## src/rtl/lcd_pkg.sv

```systemverilog
`default_nettype none
// ============================================================================
// Module      : lcd_pkg
// Description : Shared types and constants for the HD44780 bus sequencer:
//               state encoding, controller command bytes, init ROM and
//               DDRAM address helpers.
// Revision    : 1.0 - initial release
// ============================================================================
package lcd_pkg;

    // Sequencer state encoding (explicit 3-bit width)
    typedef logic [2:0] lcd_state_t;
    localparam lcd_state_t S_PWRUP = 3'd0;
    localparam lcd_state_t S_SETUP = 3'd1;
    localparam lcd_state_t S_EN_HI = 3'd2;
    localparam lcd_state_t S_WAIT  = 3'd3;
    localparam lcd_state_t S_IDLE  = 3'd4;

    // HD44780 command bytes
    localparam logic [7:0] CMD_FUNC_SET  = 8'h38;
    localparam logic [7:0] CMD_DISP_ON   = 8'h0C;
    localparam logic [7:0] CMD_CLEAR     = 8'h01;
    localparam logic [7:0] CMD_HOME      = 8'h02;
    localparam logic [7:0] CMD_ENTRY     = 8'h06;
    localparam logic [7:0] CMD_SET_DDRAM = 8'h80;

    // DDRAM base address of each display row
    localparam logic [7:0] ROW0_BASE = 8'h00;
    localparam logic [7:0] ROW1_BASE = 8'h40;

    // Init ROM, issued in index order after the power-up delay
    localparam int         INIT_LEN   = 4;
    localparam logic [7:0] INIT_ROM_0 = CMD_FUNC_SET;
    localparam logic [7:0] INIT_ROM_1 = CMD_DISP_ON;
    localparam logic [7:0] INIT_ROM_2 = CMD_CLEAR;
    localparam logic [7:0] INIT_ROM_3 = CMD_ENTRY;

    function automatic logic [7:0] init_cmd(input logic [1:0] idx);
        logic [7:0] cmd;
        case (idx)
            2'd0:    cmd = INIT_ROM_0;
            2'd1:    cmd = INIT_ROM_1;
            2'd2:    cmd = INIT_ROM_2;
            default: cmd = INIT_ROM_3;
        endcase
        return cmd;
    endfunction

    // 7-bit DDRAM address of a (row, column) position
    function automatic logic [6:0] ddram_addr(input logic row, input logic [3:0] col);
        logic [7:0] base;
        base = row ? ROW1_BASE : ROW0_BASE;
        return base[6:0] | {3'b000, col};
    endfunction

    // Set-DDRAM-address command byte for a (row, column) position
    function automatic logic [7:0] ddram_cmd(input logic row, input logic [3:0] col);
        return CMD_SET_DDRAM | {1'b0, ddram_addr(row, col)};
    endfunction

endpackage
`default_nettype wire

```

## src/rtl/lcd_bus_timer.sv

```systemverilog
`default_nettype none
// ============================================================================
// Module      : lcd_bus_timer
// Description : Wait timer shared by every sequencer state. Cleared on state
//               entry, counts elapsed cycles (saturating, never wraps) and
//               flags the last cycle of an i_limit-cycle interval.
// Revision    : 1.0 - initial release
// ============================================================================
module lcd_bus_timer #(
    parameter int WIDTH = 21
) (
    input  logic             i_clk,
    input  logic             i_rst,
    input  logic             i_clear,
    input  logic [WIDTH-1:0] i_limit,
    output logic             o_done
);

    logic [WIDTH-1:0] r_count;

    // Elapsed-cycle counter, restarted on every state entry, holds at all-ones
    always_ff @(posedge i_clk or negedge i_rst) begin
        if (!i_rst) begin
            r_count <= '0;
        end else if (i_clear) begin
            r_count <= '0;
        end else if (r_count != '1) begin
            r_count <= r_count + WIDTH'(1);
        end
    end

    // Current cycle is the last one of the requested interval (i_limit >= 1)
    assign o_done = (r_count == (i_limit - WIDTH'(1)));

endmodule
`default_nettype wire

```

## src/rtl/lcd_bus_sequencer.sv

```systemverilog
`default_nettype none
// ============================================================================
// Module      : lcd_bus_sequencer
// Description : HD44780 8-bit bus controller. Runs the power-up delay and the
//               four-command init sequence, then serves single-character
//               writes as set-DDRAM-address + data-write bus transactions.
//               Optional macro LCD_ADDR_SKIP_EN: track the LCD cursor and skip
//               the address phase when the request hits the current cursor.
// Revision    : 1.0 - initial release
// ============================================================================
module lcd_bus_sequencer
    import lcd_pkg::*;
#(
    parameter int T_PWRUP_CYC = 750000,
    parameter int T_EN_CYC    = 25,
    parameter int T_CMD_CYC   = 2000,
    parameter int T_CLR_CYC   = 82000
) (
    input  logic       i_clk,
    input  logic       i_rst,
    input  logic       i_start,
    input  logic [7:0] i_address,
    input  logic [7:0] i_character,
    output logic       o_busy,
    output logic       o_init_done,
    output logic [7:0] o_lcd_data,
    output logic       o_lcd_rs,
    output logic       o_lcd_rw,
    output logic       o_lcd_en,
    output logic       o_lcd_on,
    output logic       o_lcd_blon
);

    localparam int c_max_ab    = (T_PWRUP_CYC > T_EN_CYC)  ? T_PWRUP_CYC : T_EN_CYC;
    localparam int c_max_cd    = (T_CMD_CYC   > T_CLR_CYC) ? T_CMD_CYC   : T_CLR_CYC;
    localparam int c_max_cyc   = (c_max_ab    > c_max_cd)  ? c_max_ab    : c_max_cd;
    localparam int c_timer_w   = $clog2(c_max_cyc) + 1;

    localparam logic [c_timer_w-1:0] c_lim_pwrup = c_timer_w'(T_PWRUP_CYC);
    localparam logic [c_timer_w-1:0] c_lim_en    = c_timer_w'(T_EN_CYC);
    localparam logic [c_timer_w-1:0] c_lim_cmd   = c_timer_w'(T_CMD_CYC);
    localparam logic [c_timer_w-1:0] c_lim_clr   = c_timer_w'(T_CLR_CYC);
    localparam logic [c_timer_w-1:0] c_lim_one   = c_timer_w'(1);

    lcd_state_t       r_state;
    lcd_state_t       w_state_nxt;
    logic [7:0]       r_lcd_data;
    logic [7:0]       w_data_nxt;
    logic             r_lcd_rs;
    logic             w_rs_nxt;
    logic             r_lcd_en;
    logic [1:0]       r_init_idx;
    logic [1:0]       w_idx_nxt;
    logic             r_busy;
    logic             w_busy_nxt;
    logic             r_init_done;
    logic             w_init_done_nxt;
    logic [7:0]       r_char;
    logic             w_accept;
    logic             w_skip;
    logic             w_tmr_clear;
    logic [c_timer_w-1:0] w_tmr_limit;
    logic             w_tmr_done;
    logic             w_unused_addr;

    // Row/column fields only; the top three address bits carry no meaning
    assign w_unused_addr = &{1'b0, i_address[7:5]};

    // Interval length of the current state; clear/home need the long wait
    always_comb begin
        w_tmr_limit = c_lim_one;
        case (r_state)
            S_PWRUP: w_tmr_limit = c_lim_pwrup;
            S_EN_HI: w_tmr_limit = c_lim_en;
            S_WAIT:  w_tmr_limit = (!r_lcd_rs && (r_lcd_data == CMD_CLEAR || r_lcd_data == CMD_HOME))
                                   ? c_lim_clr : c_lim_cmd;
            default: w_tmr_limit = c_lim_one;
        endcase
    end

    assign w_tmr_clear = (w_state_nxt != r_state);

    lcd_bus_timer #(
        .WIDTH (c_timer_w)
    ) u_timer (
        .i_clk   (i_clk),
        .i_rst   (i_rst),
        .i_clear (w_tmr_clear),
        .i_limit (w_tmr_limit),
        .o_done  (w_tmr_done)
    );

    // Next-state logic: init sequencing, address/data phases, request accept
    always_comb begin
        w_state_nxt     = r_state;
        w_data_nxt      = r_lcd_data;
        w_rs_nxt        = r_lcd_rs;
        w_idx_nxt       = r_init_idx;
        w_busy_nxt      = r_busy;
        w_init_done_nxt = r_init_done;
        w_accept        = 1'b0;
        case (r_state)
            S_PWRUP: begin
                if (w_tmr_done) begin
                    w_state_nxt = S_SETUP;
                    w_data_nxt  = init_cmd(2'd0);
                    w_rs_nxt    = 1'b0;
                end
            end
            S_SETUP: begin
                w_state_nxt = S_EN_HI;
            end
            S_EN_HI: begin
                if (w_tmr_done) begin
                    w_state_nxt = S_WAIT;
                end
            end
            S_WAIT: begin
                if (w_tmr_done) begin
                    if (!r_init_done) begin
                        if (r_init_idx == 2'(INIT_LEN - 1)) begin
                            w_state_nxt     = S_IDLE;
                            w_busy_nxt      = 1'b0;
                            w_init_done_nxt = 1'b1;
                        end else begin
                            w_state_nxt = S_SETUP;
                            w_idx_nxt   = r_init_idx + 2'd1;
                            w_data_nxt  = init_cmd(r_init_idx + 2'd1);
                        end
                    end else if (!r_lcd_rs) begin
                        // Address phase finished: move on to the data phase
                        w_state_nxt = S_SETUP;
                        w_data_nxt  = r_char;
                        w_rs_nxt    = 1'b1;
                    end else begin
                        // Data phase finished; busy drops one cycle later in idle
                        w_state_nxt = S_IDLE;
                    end
                end
            end
            S_IDLE: begin
                if (r_busy) begin
                    w_busy_nxt = 1'b0;
                end else if (i_start) begin
                    w_accept    = 1'b1;
                    w_busy_nxt  = 1'b1;
                    w_state_nxt = S_SETUP;
                    if (w_skip) begin
                        w_data_nxt = i_character;
                        w_rs_nxt   = 1'b1;
                    end else begin
                        w_data_nxt = ddram_cmd(i_address[4], i_address[3:0]);
                        w_rs_nxt   = 1'b0;
                    end
                end
            end
            default: begin
                w_state_nxt = S_PWRUP;
            end
        endcase
    end

    // State and bus registers; async reset aborts any transaction and drops EN
    always_ff @(posedge i_clk or negedge i_rst) begin
        if (!i_rst) begin
            r_state     <= S_PWRUP;
            r_lcd_data  <= 8'h00;
            r_lcd_rs    <= 1'b0;
            r_lcd_en    <= 1'b0;
            r_init_idx  <= 2'd0;
            r_busy      <= 1'b1;
            r_init_done <= 1'b0;
            r_char      <= 8'h00;
        end else begin
            r_state     <= w_state_nxt;
            r_lcd_data  <= w_data_nxt;
            r_lcd_rs    <= w_rs_nxt;
            r_lcd_en    <= (w_state_nxt == S_EN_HI);
            r_init_idx  <= w_idx_nxt;
            r_busy      <= w_busy_nxt;
            r_init_done <= w_init_done_nxt;
            if (w_accept) begin
                r_char <= i_character;
            end
        end
    end

`ifdef LCD_ADDR_SKIP_EN
    logic       r_cur_valid;
    logic [6:0] r_cur_addr;
    logic       r_row;
    logic [3:0] r_col;
    logic       w_data_done;

    assign w_skip      = r_cur_valid && (r_cur_addr == ddram_addr(i_address[4], i_address[3:0]));
    assign w_data_done = (r_state == S_WAIT) && w_tmr_done && r_init_done && r_lcd_rs;

    // Mirror the LCD's auto-incrementing cursor; unknown after reset/clear and
    // after the last cell of row 1, where the controller leaves the visible area
    always_ff @(posedge i_clk or negedge i_rst) begin
        if (!i_rst) begin
            r_cur_valid <= 1'b0;
            r_cur_addr  <= 7'h00;
            r_row       <= 1'b0;
            r_col       <= 4'h0;
        end else begin
            if (w_accept) begin
                r_row <= i_address[4];
                r_col <= i_address[3:0];
            end
            if (w_data_done) begin
                r_cur_valid <= !(r_row && (r_col == 4'hF));
                r_cur_addr  <= ddram_addr(r_row, r_col) + 7'd1;
            end
        end
    end
`else
    assign w_skip = 1'b0;
`endif

    assign o_busy      = r_busy;
    assign o_init_done = r_init_done;
    assign o_lcd_data  = r_lcd_data;
    assign o_lcd_rs    = r_lcd_rs;
    assign o_lcd_en    = r_lcd_en;
    assign o_lcd_rw    = 1'b0;
    assign o_lcd_on    = 1'b1;
    assign o_lcd_blon  = 1'b1;

endmodule
`default_nettype wire

```

## config.mk

```make
export PLATFORM = asap7
export DESIGN_NAME = lcd_bus_sequencer
export DESIGN_NICKNAME = d
export VERILOG_FILES = /design/src/rtl/lcd_pkg.sv /design/src/rtl/lcd_bus_timer.sv /design/src/rtl/lcd_bus_sequencer.sv
export SDC_FILE = /design/constraint.sdc
export NUM_CORES = 1
export LEC_CHECK = 0
export BUFFER_PORTS_ARGS = -buffer_cell BUFx4_ASAP7_75t_R
export CORE_ASPECT_RATIO = 1.5
export CORE_MARGIN = 1
export CORE_UTILIZATION = 59
export CORNER = BC
export DETAILED_ROUTE_END_ITERATION = 10
export GPL_ROUTABILITY_DRIVEN = 0
export HOLD_SLACK_MARGIN = 6.0
export MAX_ROUTING_LAYER = M5
export PLACE_DENSITY = 0.82
export SYNTH_ARGS = -nofsm -noshare
export SYNTH_HDL_FRONTEND = slang
export SYNTH_SLANG_ARGS = --single-unit
```

## constraint.sdc

```tcl
# times in ps, capacitances in fF
create_clock -name i_clk -period 295 [get_ports i_clk]
set_input_delay 44.25 -clock i_clk [delete_from_list [all_inputs] [get_ports i_clk]]
set_output_delay 44.25 -clock i_clk [all_outputs]
set_load 1 [all_outputs]
```

; Word-level counts from Yosys, hierarchy flattened
; Cells that the tools add are included.
; Widths: inputs -> output; s select.
[word_totals]
regBits = 46
[op_classes]
n_mux = 38
n_reduce_logical = 13
bitwise = 3
add_sub_neg = 3
eq_ne = 22
[ops]
columns = op, n
row1 = $pmux 20 s3, 1
row2 = $mux 8, 7
row3 = $mux 21, 2
row4 = $mux 3, 8
row5 = $pmux 8 s3, 1
row6 = $add 21x1->21 const B, 1
row7 = $eq 21x21->1, 1
row8 = $ne 21x21->1 const B, 1
row9 = $sub 20x1->21 const B, 1
row10 = $pmux 6 s3, 1
row11 = $mux 17, 1
row12 = $pmux 3 s5, 1
row13 = $mux 1, 13
row14 = $ne 2x2->1 const B, 5
row15 = $eq 3x2->1 const B, 3
row16 = $eq 8x1->1 const B, 1
row17 = $eq 8x2->1 const B, 1
row18 = $reduce_and 4->1, 2
row19 = $mux 7, 1
row20 = $or 7x4->7, 1
row21 = $reduce_and 7->1, 1
row22 = $ne 3x3->1 const B, 2
row23 = $reduce_and 6->1, 1
row24 = $eq 2x2->1 const B, 2
row25 = 17 further kinds, 20

; Longest topological paths before layout
; Gate-level depths: netlist (run 1).
[logic_depth]
ltp_word = 11
ltp_mapped = 11
ltp_nobuf = 8

; Modules after synthesis
; A second synthesis (run 1) with hierarchy kept.
[unflattened]
cells_unflattened = 372
area_unflattened_um2 = 51.715
[modules_own_cells]
columns = mod, instances, cells_each, seq_area_each_um2, area_per_inst_um2
row1 = lcd_bus_timer, 1, 210, 7.961, 29.014
row2 = lcd_bus_sequencer, 1, 162, 9.477, 22.701

; Least setup slack after synthesis (run 1)
; OpenSTA, ideal clock, no wires.
[synth_path]
path_type = register to register
start = register r_state[2]
end = register r_lcd_data[4] (netlist: o_lcd_data[4])
required_ps = 280.2
synth_period_minus_slack_ps = 264.3
n_path_buf = 3
slack_ps = 30.7
setup_ps = 14.8
arrival_time_ps = 249.6
stages_incl_launch_ff = 12
path_cell_list = DFFASRHQNx1 BUFx6f AND3x2 BUFx6f OAI21x1 AND5x1 AND4x1 AND5x2 AO21x1 BUFx3 AND4x1 AO21x1
[synth_via]
elab_chain_len = 6
word_cells_on_any_way = 16
[synth_rtl]
columns = item, line
row1 = from (decl), lcd_bus_sequencer.sv:45  ; lcd_state_t r_state;
row2 = from (signal assigned), lcd_bus_sequencer.sv:175  ; r_state <= w_state_nxt;
row3 = $eq 3x2->1 (tied with other cells), "lcd_bus_sequencer.sv:72, lcd_bus_sequencer.sv:102"
row4 = $pmux 20 s3, lcd_bus_sequencer.sv:72  ; case (r_state)
row5 = $sub 20x1->21, lcd_bus_timer.sv:33  ; assign o_done = (r_count == (i_limit - WIDTH'(1)));
row6 = $eq 21x21->1, lcd_bus_timer.sv:33
row7 = $ne 2x1->1 (no source line), -
row8 = $reduce_and 7->1 (no source line), -
row9 = to (signal assigned), lcd_bus_sequencer.sv:176  ; r_lcd_data <= w_data_nxt;
row10 = to (decl), lcd_bus_sequencer.sv:47  ; logic [7:0] r_lcd_data;
; Parallel ways exist; a longest one is shown, timed or not.
; A chain may end at the register's enable or synchronous reset.

; Worst setup path after layout (run 1)
[layout_path]
start = register r_lcd_data[0] (netlist: o_lcd_data[0])
end = register u_timer.r_count[15]
[layout_via]
elab_chain_len = 11
word_cells_on_any_way = 15
[layout_rtl]
columns = item, line
row1 = $eq 8x1->1 or $eq 8x2->1 (tied branches), lcd_bus_sequencer.sv:75  ; S_WAIT: w_tmr_limit = (!r_lcd_rs && (r_lcd_data == CMD_CLEAR || r_lcd_data == CMD_HOME))
row2 = $logic_or 1x1->1 *, lcd_bus_sequencer.sv:75
row3 = $logic_and 1x1->1 *, lcd_bus_sequencer.sv:75
row4 = $mux 17 *, lcd_bus_sequencer.sv:76  ; ? c_lim_clr : c_lim_cmd;
row5 = $pmux 20 s3 *, lcd_bus_sequencer.sv:72
row6 = $sub 20x1->21 *, lcd_bus_timer.sv:33
row7 = $eq 21x21->1 *, lcd_bus_timer.sv:33
row8 = $mux 3 (on tied branches), "lcd_bus_sequencer.sv:119, lcd_bus_sequencer.sv:104, lcd_bus_sequencer.sv:114"
row9 = $pmux 3 s5 *, lcd_bus_sequencer.sv:102  ; case (r_state)
row10 = $ne 3x3->1 *, lcd_bus_sequencer.sv:81  ; assign w_tmr_clear = (w_state_nxt != r_state);
row11 = $mux 21 or $reduce_bool 2->1 (tied branches), -
row12 = to (signal assigned), lcd_bus_timer.sv:28  ; r_count <= r_count + WIDTH'(1);
row13 = to (decl), lcd_bus_timer.sv:19  ; logic [WIDTH-1:0] r_count;
; Every way passes the cells marked *; elsewhere a longest branch is shown, timed or not.

==> results of run 1 <==
-- worst max path at each step --
stage	from	end	slack, ps	cells past startpoint
after floorplan	r_state[2]	o_lcd_data[4]	31	11
after global placement	o_lcd_data[0]	o_lcd_data[6]	13	8
after detailed placement	o_lcd_data[0]	o_lcd_data[1]	11	8
after CTS	o_lcd_data[0]	o_lcd_data[1]	7	8
after global routing	o_lcd_data[0]	u_timer.r_count[15]	4	8
final	o_lcd_data[0]	u_timer.r_count[15]	7	8
-- metrics by stage --
step                setup slack [ps]  instance area [µm²]  util (%)
floorplan                       30.7                 41.8         -
global placement                13.2                 46.2      71.6
detailed placement              10.8                 46.2      71.6
CTS                             6.87                 47.1      72.9
global route                    3.56                 47.1      73.0
finish                          7.19                 47.1      73.0
-- sequential cells by signal, indices dropped and copies added (netlist names) --
register / count
r_char: 8
o_lcd_data: 8
u_timer.r_count: 21
r_state: 3
o_lcd_en: 1
o_lcd_rs: 1
r_init_idx: 2
o_init_done: 1
o_busy: 1
-- per-layer routing --
layer / up-vias / part of all wire, % / GRT usage [%]
M6: 0 / 0 / -
M5: 0 / 2.0 / 2.06
M7: - / 0 / -
M1: 1086 / - / -
M3: 142 / 61 / 21.6
M2: 1590 / 31 / 16.2
M4: 22 / 6.1 / 1.91
-- cells in the mapped netlist, types with 2 or more instances --
| cell | instances | area, µm² |
|---|---|---|
| OAI21x1 | 11 | 1.28 |
| INVx1 | 31 | 1.36 |
| AND5x1 | 3 | 0.350 |
| AO32x1 | 4 | 0.467 |
| OA211x2 | 9 | 1.05 |
| OR4x1 | 5 | 0.510 |
| AND2x2 | 7 | 0.612 |
| AO221x1 | 2 | 0.292 |
| AND4x1 | 9 | 0.919 |
| DFFASRHQNx1 | 46 | 17.4 |
| AND3x1 | 17 | 1.49 |
| AO22x1 | 2 | 0.262 |
| NAND2x1 | 21 | 1.84 |
| BUFx6f | 5 | 0.729 |
| NOR2x1 | 17 | 1.49 |
| AOI21x1 | 9 | 1.05 |
| OR2x2 | 9 | 0.787 |
| OAI22x1 | 2 | 0.292 |
| XOR2x2 | 4 | 0.642 |
| AO21x1 | 22 | 1.92 |
| BUFx3 | 2 | 0.175 |
| BUFx2 | 12 | 0.875 |
| OA21x2 | 7 | 0.714 |
| OR3x1 | 15 | 1.31 |
| AND5x2 | 2 | 0.583 |
-- where the power goes --
part	total, µW	switching (µW)	internal [µW]
Clock	139	75.7	63.7
Sequential	259	40.0	219
Combinational	181	75.8	105
Total	579	192	387
-- worst reg2reg max path, stage delays in order (launching register included) --
cell and delay [ps]:
DFFASRHQNx1 54, XOR2x2 29, AND5x2 36, OA211x2 23
AO21x1 13, AND5x2 34, NAND2x2 13, AO21x2 37
OA211x2 48
-- layout by cell type (no fill, tap or decap), drive strengths merged --
| cell type | instances |
|---|---|
| AND2 | 7 |
| AND3 | 18 |
| AND4 | 9 |
| AND5 | 5 |
| AO21 | 23 |
| AO22 | 2 |
| AO221 | 2 |
| AO32 | 4 |
| AOI21 | 9 |
| AOI211 | 1 |
| BUF | 49 |
| DFFASRHQN | 46 |
| INV | 32 |
| NAND2 | 22 |
| NOR2 | 17 |
| NOR3 | 1 |
| OA21 | 7 |
| OA211 | 9 |
| OA22 | 1 |
| OA33 | 1 |
| OAI21 | 11 |
| OAI22 | 2 |
| OR2 | 9 |
| OR3 | 15 |
| OR4 | 5 |
| OR5 | 1 |
| TIEHI | 48 |
| TIELO | 1 |
| XNOR2 | 1 |
| XOR2 | 4 |
-- logic make-up after synthesis --
group	Yosys count	synth area share [%]
and+or+nand+nor	109	26.2
AOI/OAI and AO/OA	72	19.9
buffers and inverters	50	7.88
DFF	46	43.8
xor gates and xnor gates	5	2.02
other	2	0.220
-- layout make-up --
class	count	area, µm²	share of cell area [%]
Tap cell	72	2.10	4.45
Clock inverter	1	0.0875	0.186
Tie cell	49	2.14	4.55
Timing Repair Buffer	42	4.07	8.63
Inverter	31	1.36	2.88
Sequential cell	46	17.4	37.0
Multi-Input combinational cell	186	19.2	40.7
Clock buffer	7	0.773	1.64
==> flow_summary.toml, run 1 <==
[worst_setup_path]
end_kind = "flop"
cp.arrival_ps = 327
r2r-end = "u_timer.r_count[15]"
worst_setup_path_start_kind = "flop"
critPathBufInv = 0
worstPathRequired_ps = 334
timing.rr.start = "o_lcd_data[0]"
crit_slowest_cell = "DFFASRHQNx1"
crit_type = "reg -> reg"
reg2reg_depth = 8
path_max_fanout = 21
path_cells = "XOR2x2 -> AND5x2 -> OA211x2 -> AO21x1 -> AND5x2 -> NAND2x2 -> AO21x2 -> OA211x2"
cp_top_family = "compound AO/OA/AOI/OAI gates"
ff2ff_setup_slack_ps = 7
cpPeakStageDelay_ps = 54

[sta]
final_max_slew_viol_count = 0
period_needed_ps = 288
slew_headroom_pct = 68.9
fin_crit_sh_pct = 97.6
hold_violations = 0
fin_hold_ws_ps = 9.52
rsz0062_at_grt = "no"
setup_tns_ps = 0
tightest_slew_ps = 99.5
setup_viol = 0
fin_worst_skew_ps = 4.59
fmax_mhz = 3470

[floorplan]
die_x_um = 8.70
io_pins = 34
die-height_um = 12.1
num_rows = 36
die_area_um2 = 105
start_util_pct = 61.6
coreArea_um2 = 64.6

[routing]
wirelength_m2_um = 227
wl_m3_um = 446
wl_per_cell_um = 1.69
dr.pass1.iters = 4
wl_m4_um = 45
viasPerCell = 6.54
dr_total_vias = 2840
dr.first_iter.drc_count = 85
ant_nets = 0
drc = 0
wirelength_um = 735

[power]
p_leak_uw = 0.0241
powerDensity_mw_per_mm2 = 12300
power_uw = 579
irDropWorstVdd_v = 0.00321

[grt]
grt_pass1_vias = 2678
grt_max_degree = 47
grt_usage_pct = 11.4
grt-ovfl-total = 0
grt_pass1_wl_um = 1200

[cts]
cts_resized = 0
htreeDepth = 2
clock_path_buffers = 2
cts_hold_buf = 0
cts.root.buffer_cell = "BUFx2"
clk_pin_slew_worst_paths_ps = 31
cts_tree = "done"
cts.sinks = 46
clk_latency_ps = 41
cts_buffers = 5
post-cts-setup-buffers = 0

[synth]
avgSynthCellArea_um2 = 0.140
synth_seq_cells = 46
netlist_area_um2 = 39.8
ys_types = 36
ys.flop_type = "DFFASRHQNx1"
synth_cells = 284
ys_seq_area_share_pct = 43.8
yosysWarnings = 1
synthArstFlopShare_pct = 100

[final_layout]
area_delta_synth_final_pct = 18.5
diodes = 0
fill_cells = 341
nets = 380
fin_cells = 434
layout-drive-gt1-share_pct = 26.2

[place]
port_buffers = 27
hpwl_um = 575
place_inst = 426

[status]
status = "complete, no violations"

[worst_hold_path]
hold_path.class = "in -> async"

[job]
maxCapViolations = 0
Power figures use the tool's default switching activity.
==> inputs of run 2 (changes only) <==
Settings changed: CORE_ASPECT_RATIO 1.5 to 0.6.
==> run 2 against run 1 <==
Against the previous run:
- final cell count shrank 5.5%
- first-iteration DRC count shrank 27%
- utilization shrank 1.9 points
- combinational power grew 2%
- global-route usage grew 0.70 points
- via count grew 3.7%
- flip-flop and latch count is the same
- sequential share of layout area grew 0.52 points
- register-to-register slack is essentially flat
- fmax grew 0.12%
- non-clock buffer count grew 2
==> flow_summary.toml, run 2 (synthesized netlist as in run 1, its figures left out) <==
[status]
status = "complete, no violations"

[worst_setup_path]
worst_setup_path_start_kind = "flop"
crit_type = "reg -> reg"
critPathLaunch = "o_lcd_data[7]"
end_kind = "flop"
cp.arrival_ps = 325
path_max_fanout = 21
worstPathRequired_ps = 332
timing.rr.start = "o_lcd_data[7]"

[power]
p_leak_uw = 0.0241
power.share.clock_pct = 24.1
p_sw_share_pct = 32.9
p_int_uw = 391
irDropWorstVdd_v = 0.00816
comb_power_share_pct = 31.8
p_seq_share_pct = 44.1
powerDensity_mw_per_mm2 = 12500
p_sw_uw = 192

[job]
maxCapViolations = 0

[floorplan]
die_area_um2 = 105
io_pins = 34
die-height_um = 8.36
die_x_um = 12.6
coreArea_um2 = 65.4
num_rows = 23
start_util_pct = 60.8

[cts]
cts_tree = "done"
cts.root.buffer_cell = "BUFx2"
clk_pin_slew_worst_paths_ps = 31
post-cts-setup-buffers = 0
clk_latency_ps = 42
htreeDepth = 2
cts_resized = 0
cts_hold_buf = 0
cts.sinks = 46
cts_buffers = 5
clock_path_buffers = 2

[final_layout]
area_delta_synth_final_pct = 16.9
largest_reg_flops = 21
layout-drive-gt1-share_pct = 26.4
diodes = 0
mostFrequentLayoutCells = "TIEHIx1, DFFASRHQNx1, INVx1, BUFx4, AO21x1"
largest_register = "u_timer.r_count"
nets = 382
final_common_cell = "TIEHIx1"
fin_cells = 410

[routing]
wl_per_cell_um = 1.87
wirelength_um = 765
ant_nets = 0
dr.pass1.iters = 4
dr_total_vias = 2945
drc = 0
viasPerCell = 7.18
dr.first_iter.drc_count = 62

[place]
place_inst = 402
hpwl_um = 588
port_buffers = 27

[grt]
grt-ovfl-total = 0
grt_pass1_wl_um = 1280
grt_usage_pct = 12.1
grt_pass1_vias = 2697
grt_max_degree = 47

[sta]
setup_viol = 0
tightest_slew_ps = 89.9
slew_headroom_pct = 71.9
rsz0062_at_grt = "no"
final_max_slew_viol_count = 0
fin_crit_sh_pct = 97.4
setup_tns_ps = 0
hold_violations = 0
period_needed_ps = 287
fin_worst_skew_ps = 4.53
fmax_mhz = 3480

[worst_hold_path]
hold_path.class = "in -> async"
==> run 2: path summary, 6_finish.rpt <==
kind / slack [ps] / cells past startpoint / end
max: 8 / 8 / u_timer.r_count[17]
min: 9 / 1 / o_lcd_data[5]
max reg2reg: 8 / 8 / u_timer.r_count[17]
min reg2reg: 43 / 1 / o_lcd_data[7]
max in group asynchronous: 235 / 1 / o_busy
min in group i_clk: 17 / 2 / r_char[5]
==> run 2: worst max-delay path, cell delays in order (launching register included) <==
cell	delay (ps)
DFFASRHQNx1	53
AND4x1	26
AND5x2	36
OA211x2	23
AO21x1	13
AND5x2	34
NAND2x2	12
AO21x2	39
OA211x2	42
==> run 2: power groups by stage <==
stage | combinational [µW] | clock [µW] | sequential (µW)
after global routing | 195 | 146 | 260
after floorplan | 142 | 0 | 260
after global placement | 182 | 0 | 261
final | 185 | 140 | 257
after CTS | 185 | 142 | 257
after detailed placement | 185 | 0 | 262
==> run 2: area by class of cell <==
class,count,area [µm²]
Timing Repair Buffer,44,4.24
Sequential cell,46,17.4
Tie cell,49,2.14
Tap cell,46,1.34
Inverter,31,1.36
Fill cell,378,18.9
Multi-Input combinational cell,186,19.1
Clock buffer,8,0.846
==> run 2: per-stage QoR <==
stage / setup WS [ps] / utilization (%) / instance area [µm²] / power [µW] / hold WS, ps
floorplan: 30.7 / - / 41.8 / 402 / 18.5
global placement: 14.8 / 69.8 / 45.6 / 443 / 42.3
detailed placement: 13.8 / 69.8 / 45.6 / 447 / 42.6
CTS: 9.87 / 71.1 / 46.5 / 584 / 13.6
global route: 1.57 / 71.1 / 46.5 / 601 / 8.39
finish: 7.53 / 71.1 / 46.5 / 583 / 9.21
==> run 2: routing by layer <==
metal | up-vias | GRT usage [%] | routed length (µm)
M4 | 24 | 2.64 | 109
M5 | 0 | 1.73 | 22
M7 | - | - | 0
M2 | 1603 | 25.3 | 306
M1 | 1090 | - | -
M3 | 228 | 16.1 | 327
M6 | 0 | - | 0
==> inputs of run 3 (changes only) <==
Settings changed: CORE_UTILIZATION 59 to 61, CTS_CLUSTER_DIAMETER set to 40, PLACE_DENSITY 0.82 to 0.83, SYNTH_HIERARCHICAL set to 1, SYNTH_MINIMUM_KEEP_SIZE set to 0.
==> run 3 against run 2 <==
Against the previous run:
- the run now ends with setup timing unresolved
- die area is 20% higher
- sequential power down 40%
- synthesized cell count increased by 31%
- clock power fell by 9%
- clock skew decreased by 1.6 ps
==> flow_summary.toml, run 3 <==
[status]
status = "complete, but fails checks"
violations = "setup timing"

[floorplan]
coreArea_um2 = 83.0
start_util_pct = 62.3
num_rows = 26
io_pins = 34
die_area_um2 = 127
die-height_um = 9.13
die_x_um = 13.9

[routing]
dr.pass1.iters = 4
wl_m4_um = 170
wl_m3_um = 484
wirelength_um = 1090
dr.first_iter.drc_count = 100
ant_nets = 0
wl_per_cell_um = 1.90
drc = 0
viasPerCell = 6.94
wirelength_m2_um = 413
dr_total_vias = 4004

[worst_setup_path]
r2r-end = "u_timer/r_count[17]"
crit_type = "reg -> reg"
worstPathRequired_ps = 335
cp.arrival_ps = 456
timing.rr.start = "o_lcd_data[5]"
reg2reg_depth = 17
end_kind = "flop"
path_max_fanout = 8
worst_setup_path_start_kind = "flop"
ff2ff_setup_slack_ps = -121

[sta]
hold_violations = 0
setup_tns_ps = -4127
tightest_slew_ps = 112
fin_hold_ws_ps = 8.98
setup_viol = 38
fin_ws_ps = -121
slew_headroom_pct = 65.1
period_needed_ps = 416
final_max_slew_viol_count = 0
fin_crit_sh_pct = 141
rsz0062_at_grt = "yes"
fin_worst_skew_ps = 2.98
fmax_mhz = 2400

[final_layout]
final_common_cell = "BUFx3"
design_area_um2 = 65.1
nets = 543
largest_register = "u_timer/r_count"
largest_reg_flops = 21
diodes = 0
layout-drive-gt1-share_pct = 41.9
area_delta_synth_final_pct = 25.8
mostFrequentLayoutCells = "BUFx3, TIEHIx1, DFFASRHQNx1, INVx1, BUFx4"
fill_cells = 427
post-route-util_pct = 78.4

[synth]
yosysWarnings = 33
synthTopCellsByCount = "DFFASRHQNx1, INVx1, XNOR2x2, OR3x1, OA21x2"
synth_top_cell_by_area = "DFFASRHQNx1"
synthArstFlopShare_pct = 100
synth_seq_cells = 46
ys_types = 43
synth_top_area_share_pct = 33.7
avgSynthCellArea_um2 = 0.139
synth_cells = 372
ys_seq_area_share_pct = 33.7
ys.flop_type = "DFFASRHQNx1"
post-synth-top-count-cell = "DFFASRHQNx1"
netlist_area_um2 = 51.7
synth.area.top_cells = "DFFASRHQNx1, XNOR2x2, OA21x2, OR3x1, AOI21x1"

[cts]
htreeDepth = 2
cts_tree = "done"
cts_buffers = 5
clk_pin_slew_worst_paths_ps = 19
cts_hold_buf = 0
cts.root.buffer_cell = "BUFx4"
clock_path_buffers = 2
clk_latency_ps = 44
cts.sinks = 46

[grt]
grt_pass1_wl_um = 1760
grt_usage_pct = 14.0
grt_max_degree = 47
grt-ovfl-total = 0
grt_pass1_vias = 3639

[place]
hpwl_um = 854
port_buffers = 27
dpl_cell_area_um2 = 62.8
pre_cts_ws_ps = -125

[job]
maxCapViolations = 0

[worst_hold_path]
hold_path.class = "in -> async"

[power]
powerDensity_mw_per_mm2 = 4810
irDropWorstVdd_v = 0.00174
p_leak_uw = 0.0449
-- run 3: per-layer routing --
metal / global-route usage [%] / share of wire [%] / vias up
M1: - / - / 1545
M2: 28.8 / 38 / 2121
M3: 18.9 / 44 / 308
M4: 2.93 / 16 / 30
M5: 2.42 / 2.3 / 0
M6: - / 0 / 0
M7: - / 0 / -
-- run 3: kinds of logic (layout without fill, tap and decap cells) --
kind of cell,count (synthesis),count (layout),synth area share (%)
buf+inv,60,141,7.33
flops,46,46,33.7
compound gates,85,86,20.1
other cells,3,73,0.254
xor+xnor,35,35,10.9
simple gates,143,144,27.7
-- run 3: metrics by stage --
step           instances  total power, µW
2_1_floorplan        442              177
3_3_place_gp         560              189
3_5_place_dp         560              189
4_1_cts              574              314
5_1_grt              577              322
6_report             577              313
-- run 3: area by class of cell --
class	instances	area [µm²]	share of cell area (%)
multi-input cells	265	31.4	48.3
clock buffers	7	0.656	1.01
tie cells	73	3.19	4.91
repair inverters	1	0.0583	0.0896
clock inverters	1	0.0729	0.112
well taps	52	1.52	2.33
inverters	38	1.76	2.71
repair buffers	94	8.97	13.8
flip-flops and latches	46	17.4	26.8
-- run 3: worst max-delay path: stages, from the launching register on --
cell and delay [ps]:
DFFASRHQNx1 45, AND4x1 24, AND5x2 34, NOR2x2 10
OR2x6 20, OR5x1 35, BUFx3 19, OR3x4 34
XNOR2x2 20, OR4x1 23, OR4x1 29, NOR3x1 15
INVx2 7, OA211x2 26, AOI21x1 22, BUFx6f 22
AO221x1 17, INVx1 6
-- run 3: power breakdown --
part	leakage, µW	total [µW]	internal, µW	switching, µW
clock network	0.000516	128	51.3	76.8
logic	0.0392	29.6	11.7	17.9
registers	0.00514	155	155	0
total	0.0449	313	218	94.6
-- run 3: worst max-delay path by stage --
stage	cells after the start	from	slack, ps	to
2_1_floorplan	18	r_state[1]	-151	u_timer/r_count[10]
3_3_place_gp	15	o_lcd_data[5]	-118	o_lcd_data[0]
3_5_place_dp	16	o_lcd_data[5]	-125	o_lcd_data[6]
4_1_cts	17	o_lcd_data[7]	-118	u_timer/r_count[17]
5_1_grt	17	o_lcd_data[4]	-128	u_timer/r_count[17]
6_report	17	o_lcd_data[5]	-121	u_timer/r_count[17]
-- run 3: timing repair --
action / 4_1_cts / 5_1_grt
endpoints found under the hold margin: 0 / 0
setup buffers: 3 / 3
pin swaps: 20 / 9
gates resized for setup: 12 / 0
setup endpoints to repair: 38 / 38
cloned: 3 / 0
